### src/rtl/por_pkg.sv
// Shared constants and FSM state type for the power-on reset sequencer.
package por_pkg;

    localparam int NUM_DOM             = 3;
    localparam int STAGE_DLY_DEF       = 64;
    localparam int STAGE_DLY_SHORT_DEF = 4;
    localparam int ACK_TIMEOUT_DEF     = 1024;
    localparam int BO_MAX              = 15;

    typedef enum logic [2:0] {
        IDLE     = 3'd0,
        DELAY    = 3'd1,
        WAIT_ACK = 3'd2,
        DONE     = 3'd3,
        FAULT    = 3'd4
    } seq_state_e;

endpackage

### src/rtl/por_sync2.sv
// Two-flop synchronizer with asynchronous active-low clear.
module por_sync2 (
    input  logic clk,
    input  logic rst_n,
    input  logic d,
    output logic q
);

    logic meta;

    always_ff @(posedge clk or negedge rst_n) begin
        if (!rst_n) begin
            meta <= 1'b0;
            q    <= 1'b0;
        end else begin
            meta <= d;
            q    <= meta;
        end
    end

endmodule

### src/rtl/por_rst_seq.sv
// Power-on reset sequencer: releases three domain resets in order, waiting for each acknowledge.
//
// state    | meaning
// IDLE     | all domains held in reset, waiting for avdd good
// DELAY    | counting the stage delay before releasing domain k
// WAIT_ACK | domain k released, waiting for its ready (bounded by timeout)
// DONE     | all domains released and acknowledged
// FAULT    | an acknowledge timed out; all domains held in reset
module por_rst_seq
    import por_pkg::*;
#(
    parameter int STAGE_DLY       = STAGE_DLY_DEF,
    parameter int STAGE_DLY_SHORT = STAGE_DLY_SHORT_DEF,
    parameter int ACK_TIMEOUT     = ACK_TIMEOUT_DEF
) (
    input  logic         osc_ck,
    input  logic         porb,
    input  logic         pwup_filt,
    input  logic         force_short_oneshot,
    input  logic [2:0]   dom_ready,
    output logic [2:0]   rst_n_out,
    output logic         seq_done,
    output logic         seq_fault,
    output logic [3:0]   brownout_cnt
);

    localparam int CNT_MAX_A = (STAGE_DLY > STAGE_DLY_SHORT) ? STAGE_DLY : STAGE_DLY_SHORT;
    localparam int CNT_MAX   = (ACK_TIMEOUT > CNT_MAX_A) ? ACK_TIMEOUT : CNT_MAX_A;
    localparam int CNT_W     = $clog2(CNT_MAX + 1);

    localparam logic [CNT_W-1:0] DLY_LD   = CNT_W'(STAGE_DLY - 1);
    localparam logic [CNT_W-1:0] SHORT_LD = CNT_W'(STAGE_DLY_SHORT - 1);
    localparam logic [CNT_W-1:0] TMO_LD   = CNT_W'(ACK_TIMEOUT - 1);

    logic               rst_sync_n;
    logic               pwup_s;
    logic [NUM_DOM-1:0] ready_s;

    seq_state_e         state, state_nxt;
    logic [1:0]         k, k_nxt;
    logic [CNT_W-1:0]   cnt, cnt_nxt;
    logic [NUM_DOM-1:0] rst_nxt;
    logic               done_nxt, fault_nxt;
    logic [3:0]         bo_nxt;
    logic [CNT_W-1:0]   dly_load;

    por_sync2 u_rst_sync (.clk(osc_ck), .rst_n(porb), .d(1'b1),      .q(rst_sync_n));
    por_sync2 u_pwup_sync (.clk(osc_ck), .rst_n(porb), .d(pwup_filt), .q(pwup_s));

    for (genvar i = 0; i < NUM_DOM; i++) begin : g_ready_sync
        por_sync2 u_ready_sync (.clk(osc_ck), .rst_n(porb), .d(dom_ready[i]), .q(ready_s[i]));
    end

    // The delay select is only consumed on the transitions that enter DELAY.
    assign dly_load = force_short_oneshot ? SHORT_LD : DLY_LD;

    always_ff @(posedge osc_ck or negedge rst_sync_n) begin
        if (!rst_sync_n) begin
            state        <= IDLE;
            k            <= 2'd0;
            cnt          <= '0;
            rst_n_out    <= '0;
            seq_done     <= 1'b0;
            seq_fault    <= 1'b0;
            brownout_cnt <= 4'd0;
        end else begin
            state        <= state_nxt;
            k            <= k_nxt;
            cnt          <= cnt_nxt;
            rst_n_out    <= rst_nxt;
            seq_done     <= done_nxt;
            seq_fault    <= fault_nxt;
            brownout_cnt <= bo_nxt;
        end
    end

    always_comb begin
        state_nxt = state;
        k_nxt     = k;
        cnt_nxt   = cnt;
        rst_nxt   = rst_n_out;
        done_nxt  = seq_done;
        fault_nxt = seq_fault;
        bo_nxt    = brownout_cnt;

        if (state != IDLE && !pwup_s) begin
            state_nxt = IDLE;
            k_nxt     = 2'd0;
            rst_nxt   = '0;
            done_nxt  = 1'b0;
            if (brownout_cnt != 4'(BO_MAX)) begin
                bo_nxt = brownout_cnt + 4'd1;
            end
        end else begin
            case (state)
                IDLE: begin
                    rst_nxt = '0;
                    k_nxt   = 2'd0;
                    if (pwup_s) begin
                        state_nxt = DELAY;
                        cnt_nxt   = dly_load;
                    end
                end
                DELAY: begin
                    if (cnt == '0) begin
                        rst_nxt[k] = 1'b1;
                        state_nxt  = WAIT_ACK;
                        cnt_nxt    = TMO_LD;
                    end else begin
                        cnt_nxt = cnt - 1'b1;
                    end
                end
                WAIT_ACK: begin
                    // Acknowledge is tested first so it wins over a coincident timeout.
                    if (ready_s[k]) begin
                        if (k == 2'd2) begin
                            state_nxt = DONE;
                            done_nxt  = 1'b1;
                        end else begin
                            k_nxt     = k + 2'd1;
                            state_nxt = DELAY;
                            cnt_nxt   = dly_load;
                        end
                    end else if (cnt == '0) begin
                        state_nxt = FAULT;
                        rst_nxt   = '0;
                        fault_nxt = 1'b1;
                    end else begin
                        cnt_nxt = cnt - 1'b1;
                    end
                end
                DONE: begin
                    done_nxt = 1'b1;
                end
                FAULT: begin
                    rst_nxt   = '0;
                    fault_nxt = 1'b1;
                end
                default: begin
                    state_nxt = IDLE;
                end
            endcase
        end
    end

endmodule

### config.mk
export PLATFORM = asap7
export DESIGN_NAME = por_rst_seq
export DESIGN_NICKNAME = d
export VERILOG_FILES = /design/src/rtl/por_pkg.sv /design/src/rtl/por_sync2.sv /design/src/rtl/por_rst_seq.sv
export SDC_FILE = /design/constraint.sdc
export NUM_CORES = 1
export LEC_CHECK = 0
export BUFFER_PORTS_ARGS = -buffer_cell BUFx4_ASAP7_75t_R
export CELL_PAD_IN_SITES_DETAIL_PLACEMENT = 0
export CELL_PAD_IN_SITES_GLOBAL_PLACEMENT = 1
export CORE_MARGIN = 2
export CORE_UTILIZATION = 35
export CORNER = BC
export CTS_BUF_LIST = BUFx16f_ASAP7_75t_R
export DETAILED_ROUTE_END_ITERATION = 10
export GPL_TIMING_DRIVEN = 1
export PLACE_DENSITY_LB_ADDON = 0.1
export SLEW_MARGIN = 0
export SYNTH_ARGS = -nofsm -noshare
export SYNTH_HDL_FRONTEND = slang
export SYNTH_SLANG_ARGS = --single-unit
### constraint.sdc
# times in ps, capacitances in fF
create_clock -name osc_ck -period 230 [get_ports osc_ck]
set_clock_uncertainty 20 [all_clocks]
set_input_delay 57.5 -clock osc_ck [delete_from_list [all_inputs] [get_ports osc_ck]]
set_output_delay 57.5 -clock osc_ck [all_outputs]
set_load 2 [all_outputs]
==> results of run 1 <==
## path summary, 6_finish.rpt
kind / cells after the start / slack [ps] / end
max: 6 / 5 / cnt[2]
min: 1 / 5 / u_pwup_sync.meta
max reg2reg: 6 / 5 / cnt[2]
min reg2reg: 1 / 11 / g_ready_sync[1].u_ready_sync.q
max in group asynchronous: 2 / 123 / cnt[0]
min in group osc_ck: 1 / 9 / u_pwup_sync.meta
## flip-flops by register name (all words and copies together), names as in the netlist
signal / cells
cnt: 11
brownout_cnt: 4
g_ready_sync.u_ready_sync.meta: 3
g_ready_sync.u_ready_sync.q: 3
rst_n_out: 3
state: 3
k: 2
seq_done: 1
seq_fault: 1
u_pwup_sync.meta: 1
u_pwup_sync.q: 1
u_rst_sync.meta: 1
u_rst_sync.q: 1
## power by group through the flow
| stage | combinational, uW | sequential, uW | clock, uW |
|---|---|---|---|
| after floorplan | 193 | 256 | 0 |
| after global placement | 261 | 256 | 0 |
| after detailed placement | 260 | 257 | 0 |
| after CTS | 261 | 254 | 316 |
| after global routing | 273 | 256 | 322 |
| final | 260 | 253 | 311 |
## metal layers
layer  global-route usage (%)  part of all wire [%]
M2                       8.42                    40
M3                       8.07                    52
M4                       1.50                   5.7
M5                       1.02                   2.2
M6                          0                     0
M7                          0                     0
## cells in the final DEF, fill, tap and decap left out, drive strengths merged, types with 2 or more instances in the layout
cell type  Yosys  layout
NAND2         14      14
AOI21          6       6
OA21          16      16
TIEHI          1      36
AOI211         2       2
OAI22          6       6
INV           30      33
NAND3          2       2
AND3           8       8
OR4            4       4
OA211          5       5
AND4           4       4
DFFASRHQN     35      35
BUF            7      51
AO21          11      11
AND2          13      13
OR3           11      11
NOR2           4       4
## area by class of cell
type	instances	area share [%]
Tap cell	64	5.01
Clock buffer	5	4.30
Sequential cell	35	35.6
Tie cell	36	4.23
Timing Repair Buffer	46	11.7
Inverter	31	4.54
Clock inverter	3	0.626
Multi-Input combinational cell	114	34.0
## kinds of logic after synthesis
kind of cell    synth area share (%)
other cells                    0.154
compound gates                  21.5
flops                           46.6
buf+inv                         9.48
simple gates                    22.2
## per-stage QoR
stage	utilization (%)	total power [uW]	instance area (um2)
6_report	48.4	824	37.3
5_1_grt	48.4	850	37.3
4_1_cts	48.3	830	37.2
3_5_place_dp	45.9	516	35.4
3_3_place_gp	45.9	517	35.4
2_1_floorplan	-	449	30.1
## repair_timing
item                       4_1_cts  5_1_grt
gates resized for setup          0        2
setup buffers                    0        0
setup endpoints to repair        0        5
==> results.tsv, run 1 <==
stage	metric	value	unit
worst_setup_path	Critical Path Max Stage Delay	53	ps
timing	aggregate negative setup slack	0	ps
timing	post-route fraction of the period consumed by the critical path	98.0	%
worst_setup_path	Worst Setup SP	k[1]	
cells_and_area	count of fill cells added during filler insertion	419	
cells_and_area	register cell area after layout	13.3	um2
drt	Vias per Instance	5.70	
floorplan	Die Outline Area	169	um2
clock_network	clock tree root driver cell	BUFx16f_ASAP7_75t_R	
drt	iteration count of the initial detailed-routing pass	2	
timing	hold violation total from the final report	0	
hold_path	hold crit path type	input pin to asynchronous set/reset pin	
timing	normalized max-slew margin	84.8	%
timing	unrepaired setup endpoints after global routing	false	
timing	Peak Freq	4440	MHz
power_and_ir_drop	cell-internal power	561	uW
power_and_ir_drop	largest vdd supply drop	6820	uV
yosys	most frequently used cell type in the post-synthesis netlist	DFFASRHQNx1_ASAP7_75t_R	
clock_network	number of H-tree branching levels	2	
timing	Final Max Slew Viols	0	
clock_network	Inserted Clock Buffers	5	
global_routing	largest net degree at the start of global routing	20	
floorplan	core outline area	77.0	um2
yosys	share of the yosys chip area belonging to registers	46.6	%
timing	shortest clock period the worst path allows after layout	225	ps
cells_and_area	total inserted antenna cells	0	
worst_setup_path	data arrival time at the worst-slack endpoint	232	ps
worst_setup_path	Req. time, crit path	236	ps
drt	number of DRC violations after detailed-routing iteration 0	53	
worst_setup_path	startpoint of the most critical register-to-register path	k[1]	
clock_network	hold buffer count at cts	0	
drt	WL M3	264	um
yosys	main flop type after synthesis	DFFASRHQNx1_ASAP7_75t_R	
placed_design	global placer's final weighted congestion	0.533	
worst_setup_path	Critical path buffers and inverters	0	
timing	final setup margin	4.67	ps
floorplan	boundary pin count	16	
power_and_ir_drop	net switching power of the design	263	uW
power_and_ir_drop	Combinational Power Share	31.5	%
drt	number of nets with antenna violations after routing	0	
worst_setup_path	Worst setup SP type	flip-flop	
global_routing	first-pass GRT wire length	860	um
drt	final WL	510	um
power_and_ir_drop	share of total power in sequential cells	30.7	%
floorplan	cell row count	32	
power_and_ir_drop	part of the total power dissipated in the clock network	37.7	%
worst_setup_path	crit path cell chain	AND2x4, AO211x2, AND5x2, OR3x2, OR4x1, OA211x2	
worst_setup_path	CP Capture Type	flip-flop	
power_and_ir_drop	sw frac	31.9	%
yosys	portion of synthesized cell area occupied by the leading cell type	46.6	%
placed_design	Post-Place Cells	326	
worst_setup_path	library cell contributing the largest single delay on the critical path	DFFASRHQNx1_ASAP7_75t_R	
job	Max Cap Violations	0	
drt	average wire length per cell after detail routing	1.53	um
worst_setup_path	startpoint-to-endpoint class of the critical path	flip-flop to flip-flop	
drt	M2 layer wirelength in the final routing	205	um
yosys	instance count of the mapped netlist	188	
clock_network	CTS tree	built	
clock_network	insertion delay of the later-clocked pin in the worst-skew pair	32	ps
global_routing	via count of the first global-routing pass	1789	
drt	vias after detailed routing	1903	
drt	routed length on M4	29	um
yosys	Synth Cell Area	28.4	um2
clock_network	Worst-path clk slew	9	ps
cells_and_area	area growth from synthesis to layout	31.0	%
yosys	Post-synth ARST share	100	%
floorplan	Die Height	13.0	um
placed_design	count of port buffers added during placement	15	
clock_network	Longest Clk Path Bufs	2	
yosys	cells taking the most area after synthesis	DFFASRHQNx1_ASAP7_75t_R (47%), OA21x2_ASAP7_75t_R (5.7%), INVx1_ASAP7_75t_R (4.3%), NAND2x1_ASAP7_75t_R (4.3%), AND2x2_ASAP7_75t_R (3.4%)	
power_and_ir_drop	power per cell area	22100	nW/um2
global_routing	overall overflow remaining after global route	0	
cells_and_area	number of cells in the finished layout apart from fillers	334	
cells_and_area	Final Net Count	276	
yosys	dominant cell type by area after synthesis	DFFASRHQNx1_ASAP7_75t_R	
timing	Min Hold Slack	5.02	ps
worst_setup_path	Crit path max-delay family	simple AND/OR/NAND/NOR gates	
yosys	syn_area_per_cell	0.151	um2
power_and_ir_drop	leakage power	0.0207	uW
yosys	number of distinct library cells after synthesis	38	
outcome	run status	completed	
yosys	Synth Warn #	1	
placed_design	Setup Slack @ Placement	2.81	ps
cells_and_area	fraction of layout cells with a size suffix above 1	38.1	%
drt	residual DRC count	0	
clock_network	CTS sink count	35	
global_routing	GRT Overall Usage	3.92	%
yosys	most numerous cell types in the synthesized netlist	DFFASRHQNx1_ASAP7_75t_R (35), INVx1_ASAP7_75t_R (28), OA21x2_ASAP7_75t_R (16)	
placed_design	hpwl dp	407	um
floorplan	die span in x	13.0	um
timing	total setup violations reported at the end of the flow	0	
floorplan	starting utilization of the core area	37.0	%
yosys	number of flip-flops and latches in the synthesized netlist	35	
timing	Slew @ Worst Pin	48.5	ps
worst_setup_path	Max FO, Critical Path	6	
cells_and_area	multi-input combinational cell area	12.7	um2
No activity file was read; power rests on OpenSTA's default activity.
==> run 2, diff against run 1 <==
==> constraint.sdc (replaced) <==
# times in ps, capacitances in fF
create_clock -name osc_ck -period 230 [get_ports osc_ck]
set_clock_uncertainty 20 [all_clocks]
set_input_delay 23 -clock osc_ck [delete_from_list [all_inputs] [get_ports osc_ck]]
set_output_delay 23 -clock osc_ck [all_outputs]
set_load 2 [all_outputs]
==> run 2 against run 1 <==
Compared with the run above: combinational power rose by 2%; sequential share of layout area fell by 1.0 points; clock power barely moved; setup slack got worse by 0.21 ps; flip-flop and latch count did not move; cell area rose by 2.9%; critical path depth did not move.
==> results.tsv, run 2 (synthesis results as in run 1) <==
stage	metric	value	unit	change
timing	total setup violations reported at the end of the flow	0		unchanged
floorplan	Die Height	13.0	um	unchanged
timing	unrepaired setup endpoints after global routing	false		
worst_setup_path	Worst Reg-to-Reg Cells	6		unchanged
clock_network	Inserted Clock Buffers	5		unchanged
worst_setup_path	capture point of the critical path	cnt[2]		
timing	Peak Freq	4430	MHz	about the same
drt	residual DRC count	0		unchanged
global_routing	first-pass GRT wire length	888	um	+3.3%
floorplan	die span in x	13.0	um	unchanged
clock_network	CTS tree	built		
cells_and_area	Final Net Count	291		+5.4%
drt	vias after detailed routing	1959		+2.9%
worst_setup_path	Max FO, Critical Path	6		unchanged
worst_setup_path	R2R Path End	cnt[2]		
cells_and_area	leading registers by flop count	cnt x11, brownout_cnt x4		
global_routing	GRT Overall Usage	4.04	%	+0.12 points
cells_and_area	fraction of layout cells with a size suffix above 1	41.4	%	+3.3 points
placed_design	Post-Place Cells	326		unchanged
cells_and_area	Largest register FFs	11		unchanged
timing	shortest clock period the worst path allows after layout	226	ps	+0.212 ps
timing	Final Max Slew Viols	0		unchanged
clock_network	insertion delay of the later-clocked pin in the worst-skew pair	32	ps	about the same
worst_setup_path	Worst Setup SP	k[1]		
drt	iteration count of the initial detailed-routing pass	2		unchanged
cells_and_area	area growth from synthesis to layout	34.9	%	
hold_path	hold crit path type	input pin to flip-flop		
global_routing	via count of the first global-routing pass	1859		+3.9%
drt	Vias per Instance	5.61		-1.5%
cells_and_area	Largest Register	cnt		
cells_and_area	number of cells in the finished layout apart from fillers	349		+4.5%
cells_and_area	most common library cell in the layout ignoring fill and taps	TIEHIx1_ASAP7_75t_R		
cells_and_area	register cell area after layout	13.3	um2	unchanged
timing	Slew @ Worst Pin	47.9	ps	-0.639 ps
floorplan	starting utilization of the core area	37.0	%	unchanged
worst_setup_path	startpoint-to-endpoint class of the critical path	flip-flop to flip-flop		
cells_and_area	count of fill cells added during filler insertion	418		-0.24%
clock_network	Worst-path clk slew	9	ps	about the same
worst_setup_path	CP Capture Type	flip-flop		
clock_network	CTS sink count	35		unchanged
placed_design	count of port buffers added during placement	15		unchanged
outcome	run status	completed		
cells_and_area	multi-input combinational cell area	12.7	um2	unchanged
power_and_ir_drop	largest vdd supply drop	6880	uV	+0.95%
drt	average wire length per cell after detail routing	1.50	um	-1.5%
cells_and_area	total inserted antenna cells	0		unchanged
worst_setup_path	crit path cell chain	AND2x4, AO211x2, AND5x2, OR3x2, OR4x1, OA211x2		
worst_setup_path	setup slack of the most critical reg-to-reg path	4	ps	about the same
clock_network	Setup Buffers After CTS	0		unchanged
floorplan	boundary pin count	16		unchanged
drt	number of DRC violations after detailed-routing iteration 0	70		+32%
power_and_ir_drop	leakage power	0.0213	uW	+3.2%
worst_setup_path	Worst setup SP type	flip-flop		
floorplan	core outline area	77.0	um2	unchanged
floorplan	cell row count	32		unchanged
worst_setup_path	startpoint of the most critical register-to-register path	k[1]		
timing	post-route fraction of the period consumed by the critical path	98.1	%	about the same
placed_design	hpwl dp	407	um	unchanged
drt	final WL	525	um	+2.9%
cells_and_area	commonest non-fill, non-tap cells in the layout	TIEHIx1_ASAP7_75t_R (36), DFFASRHQNx1_ASAP7_75t_R (35), BUFx3_ASAP7_75t_R (29)		
worst_setup_path	data arrival time at the worst-slack endpoint	232	ps	about the same
power_and_ir_drop	power per cell area	21600	nW/um2	-2.0%
drt	number of nets with antenna violations after routing	0		unchanged
clock_network	number of H-tree branching levels	2		unchanged
timing	hold violation total from the final report	0		unchanged
global_routing	largest net degree at the start of global routing	20		unchanged
global_routing	overall overflow remaining after global route	0		unchanged
worst_setup_path	Critical Path Max Stage Delay	53	ps	about the same
worst_setup_path	Req. time, crit path	237	ps	about the same
clock_network	Longest Clk Path Bufs	2		unchanged
worst_setup_path	library cell contributing the largest single delay on the critical path	DFFASRHQNx1_ASAP7_75t_R		
job	Max Cap Violations	0		unchanged
timing	aggregate negative setup slack	0	ps	unchanged
floorplan	Die Outline Area	169	um2	unchanged
clock_network	clock tree root driver cell	BUFx16f_ASAP7_75t_R		
timing	normalized max-slew margin	85.0	%	+0.20 points
placed_design	global placer's final weighted congestion	0.533		unchanged
-- run 2: worst min-delay path by stage --
stage | startpoint | to | slack, ps | depth (start not counted)
floorplan | porb | g_ready_sync[0].u_ready_sync.meta | -14 | 0
global placement | pwup_filt | u_pwup_sync.meta | 9 | 1
detailed placement | pwup_filt | u_pwup_sync.meta | 9 | 1
CTS | force_short_oneshot | cnt[2] | 3 | 3
global route | force_short_oneshot | cnt[2] | 3 | 3
finish | force_short_oneshot | cnt[2] | 3 | 3
-- run 2: power by group --
group | total (uW) | switching, uW | internal (uW)
Combinational | 265 | 129 | 136
Clock | 312 | 108 | 204
Sequential | 253 | 29.0 | 224
-- run 2: metrics by stage --
stage	hold slack, ps	area, um2	power (uW)	setup slack, ps	utilization (%)
6_report	2.56	38.4	830	4.45	49.8
4_1_cts	2.96	38.3	836	0.783	49.7
3_5_place_dp	9.31	35.4	516	2.81	45.9
2_1_floorplan	-13.9	30.1	449	0.424	-
5_1_grt	3.07	38.4	856	0.951	49.8
3_3_place_gp	9.27	35.4	517	4.37	45.9
-- run 2: worst max-delay path, delay by kind of cell (launching register included) --
| kind | cells | cell delay [ps] |
|---|---|---|
| AND/OR/NAND/NOR | 4 | 103 |
| flip-flops | 1 | 53 |
| AO/OA/AOI/OAI | 2 | 43 |
-- run 2: area by class of cell --
type                            instances  share of cell area, %
Tie cell                               36                   4.10
Multi-Input combinational cell        114                   33.0
Clock buffer                            5                   4.18
Inverter                               31                   4.41
Timing Repair Buffer                   61                   14.2
Sequential cell                        35                   34.6
Tap cell                               64                   4.87
Clock inverter                          3                  0.608
-- run 2: per-layer routing --
metal | up-vias | wire [um] | track usage [%]
M1 | 792 | - | -
M5 | 0 | 11 | 1.02
M3 | 58 | 277 | 8.39
M4 | 16 | 30 | 1.55
M6 | 0 | 0 | 0
M2 | 1093 | 207 | 8.59
M7 | - | 0 | 0
-- run 2: what timing repair did --
| item | in CTS | in global routing |
|---|---|---|
| resized for setup | 0 | 2 |
| setup endpoints to repair | 0 | 5 |
| hold buffers | 15 | 0 |
| endpoints found under the hold margin | 14 | 0 |
==> run 3, diff against run 2 <==
CORE_ASPECT_RATIO = 0.6   (was not set)
==> run 3 against run 2 <==
Compared with the run above: sequential power hardly changed; die area is 1.4% higher; total power is 0.65% lower; first-iteration DRC count is 50% lower; via count hardly changed; non-clock buffer count is 3 lower; setup slack better by 1.2 ps; final cell count is 4.9% lower.
==> results.tsv, run 3 (synthesis results as in run 1) <==
stage	metric	value	unit	change
outcome	run status	completed		
global_routing	GRT Overall Usage	4.05	%	+0.010 points
timing	normalized max-slew margin	81.9	%	-3.2 points
floorplan	starting utilization of the core area	36.5	%	-0.48 points
placed_design	count of port buffers added during placement	15		unchanged
job	Max Cap Violations	0		unchanged
timing	Slew @ Worst Pin	58.1	ps	+10.2 ps
timing	unrepaired setup endpoints after global routing	true		
worst_setup_path	Max FO, Critical Path	9		+3
clock_network	insertion delay of the later-clocked pin in the worst-skew pair	31	ps	about the same
cells_and_area	count of fill cells added during filler insertion	424		+1.4%
timing	hold violation total from the final report	0		unchanged
drt	M2 layer wirelength in the final routing	282	um	+36%
worst_setup_path	library cell contributing the largest single delay on the critical path	DFFASRHQNx1_ASAP7_75t_R		
global_routing	largest net degree at the start of global routing	26		+30%
timing	final setup margin	5.61	ps	+1.16 ps
worst_setup_path	Critical Path Max Stage Delay	52	ps	about the same
drt	Vias per Instance	5.90		+5.1%
placed_design	hpwl dp	421	um	+3.4%
worst_setup_path	data arrival time at the worst-slack endpoint	220	ps	-12 ps
cells_and_area	number of cells in the finished layout apart from fillers	332		-4.9%
placed_design	Post-Place Cells	305		-6.4%
timing	Min Hold Slack	2.67	ps	+0.107 ps
clock_network	number of H-tree branching levels	2		unchanged
cells_and_area	area growth from synthesis to layout	32.3	%	
global_routing	first-pass GRT wire length	881	um	-0.79%
power_and_ir_drop	largest vdd supply drop	4140	uV	-40%
clock_network	clock tree root driver cell	BUFx16f_ASAP7_75t_R		
cells_and_area	area of all placed cells without fillers	37.6	um2	-1.9%
timing	total setup violations reported at the end of the flow	0		unchanged
cells_and_area	fraction of layout cells with a size suffix above 1	40.4	%	-0.98 points
drt	number of DRC violations after detailed-routing iteration 0	35		-50%
worst_setup_path	crit path cell chain	BUFx3, AND3x1, OA31x2, BUFx6f, NAND2x1, OA21x2, OAI22x1		
clock_network	CTS tree	built		
timing	shortest clock period the worst path allows after layout	224	ps	-1.16 ps
placed_design	cell area reported after detailed placement	34.3	um2	-2.9%
power_and_ir_drop	PnR Total Power	825	uW	-0.65%
clock_network	Worst-path clk slew	8	ps	about the same
cells_and_area	leading registers by flop count	cnt x11, brownout_cnt x4		
cells_and_area	most common library cell in the layout ignoring fill and taps	TIEHIx1_ASAP7_75t_R		
floorplan	boundary pin count	16		unchanged
drt	final WL	549	um	+4.6%
worst_setup_path	CP Capture Type	flip-flop		
worst_setup_path	startpoint-to-endpoint class of the critical path	flip-flop to flip-flop		
timing	Final Max Slew Viols	0		unchanged
cells_and_area	Largest Register	cnt		
cells_and_area	register cell area after layout	13.3	um2	unchanged
drt	routed length on M4	39	um	+30%
floorplan	die span in x	15.6	um	+20%
drt	number of nets with antenna violations after routing	0		unchanged
drt	iteration count of the initial detailed-routing pass	2		unchanged
global_routing	overall overflow remaining after global route	0		unchanged
worst_setup_path	Req. time, crit path	226	ps	-11 ps
floorplan	cell row count	25		-22%
placed_design	global placer's final weighted congestion	0.547		+2.6%
power_and_ir_drop	leakage power	0.0209	uW	-2.2%
floorplan	Die Height	11.0	um	-16%
cells_and_area	commonest non-fill, non-tap cells in the layout	TIEHIx1_ASAP7_75t_R (36), DFFASRHQNx1_ASAP7_75t_R (35), INVx1_ASAP7_75t_R (28)		
floorplan	core outline area	78.0	um2	+1.3%
cells_and_area	Final Net Count	288		-1.0%
clock_network	Inserted Clock Buffers	5		unchanged
clock_network	Longest Clk Path Bufs	2		unchanged
cells_and_area	total inserted antenna cells	0		unchanged
worst_setup_path	Worst setup SP type	flip-flop		
power_and_ir_drop	power per cell area	21900	nW/um2	+1.3%
timing	Peak Freq	4460	MHz	+0.51%
cells_and_area	multi-input combinational cell area	12.7	um2	-0.12%
cells_and_area	Largest register FFs	11		unchanged
drt	average wire length per cell after detail routing	1.65	um	+9.9%
timing	post-route fraction of the period consumed by the critical path	97.6	%	-0.50 points
drt	residual DRC count	0		unchanged
drt	vias after detailed routing	1958		-0.051%
global_routing	via count of the first global-routing pass	1779		-4.3%
clock_network	CTS sink count	35		unchanged
placed_design	Setup Slack @ Placement	4.11	ps	+1.30 ps
drt	WL M3	218	um	-21%
hold_path	hold crit path type	input pin to flip-flop		
floorplan	Die Outline Area	172	um2	+1.4%
-- run 3: cell types whose count changed in the layout (fill, tap and decap cells not counted), sizes merged --
cell  before  now
BUF       66   63
-- run 3: where the power goes --
part | switching [uW] | internal (uW)
clock | 100 | 202
sequential | 30.1 | 224
combinational | 131 | 137
total | 262 | 563
-- run 3: stage by stage --
stage	util (%)	setup TNS, ps
floorplan	-	0
global placement	44.0	0
detailed placement	44.0	0
CTS	47.7	0
global route	48.2	-0.348
finish	48.2	0
-- run 3: worst paths after layout --
check / startpoint / endpoint / slack [ps] / depth (start not counted)
setup / recovery: k[1] / cnt[4] / 6 / 7
hold / removal: force_short_oneshot / cnt[2] / 3 / 3
setup reg to reg: k[1] / cnt[4] / 6 / 7
hold reg to reg: g_ready_sync[1].u_ready_sync.meta / g_ready_sync[1].u_ready_sync.q / 10 / 1
max in group asynchronous: u_rst_sync.q / cnt[4] / 143 / 2
min in group asynchronous: porb / g_ready_sync[0].u_ready_sync.meta / 11 / 4
-- run 3: layout make-up --
class,count,share of cell area [%]
Sequential cell,35,35.3
Multi-Input combinational cell,114,33.6
Timing Repair Buffer,58,13.8
Inverter,31,4.49
Clock buffer,5,4.26
Tie cell,36,4.18
Tap cell,50,3.87
Clock inverter,3,0.504
-- run 3: routing by layer --
metal / up-vias / GRT usage (%) / part of all wire, %
M7: - / 0 / 0
M4: 15 / 1.91 / 7.1
M3: 61 / 6.30 / 40
M5: 0 / 0.977 / 1.5
M6: 0 / 0 / 0
M1: 786 / - / -
M2: 1096 / 10.7 / 51
-- run 3: worst max-delay path: cells and delay by family, from the launching register on --
kind	cells	cell delay, ps
compound gates	3	55
flops	1	52
simple gates	2	39
buf+inv	2	38
-- run 3: what timing repair did --
action                     in CTS  in global routing
setup buffers                   0                  4
setup endpoints to repair       0                  5
hold buffers                   15                  0
hold endpoints to repair       14                  0
gates resized for setup         0                  1
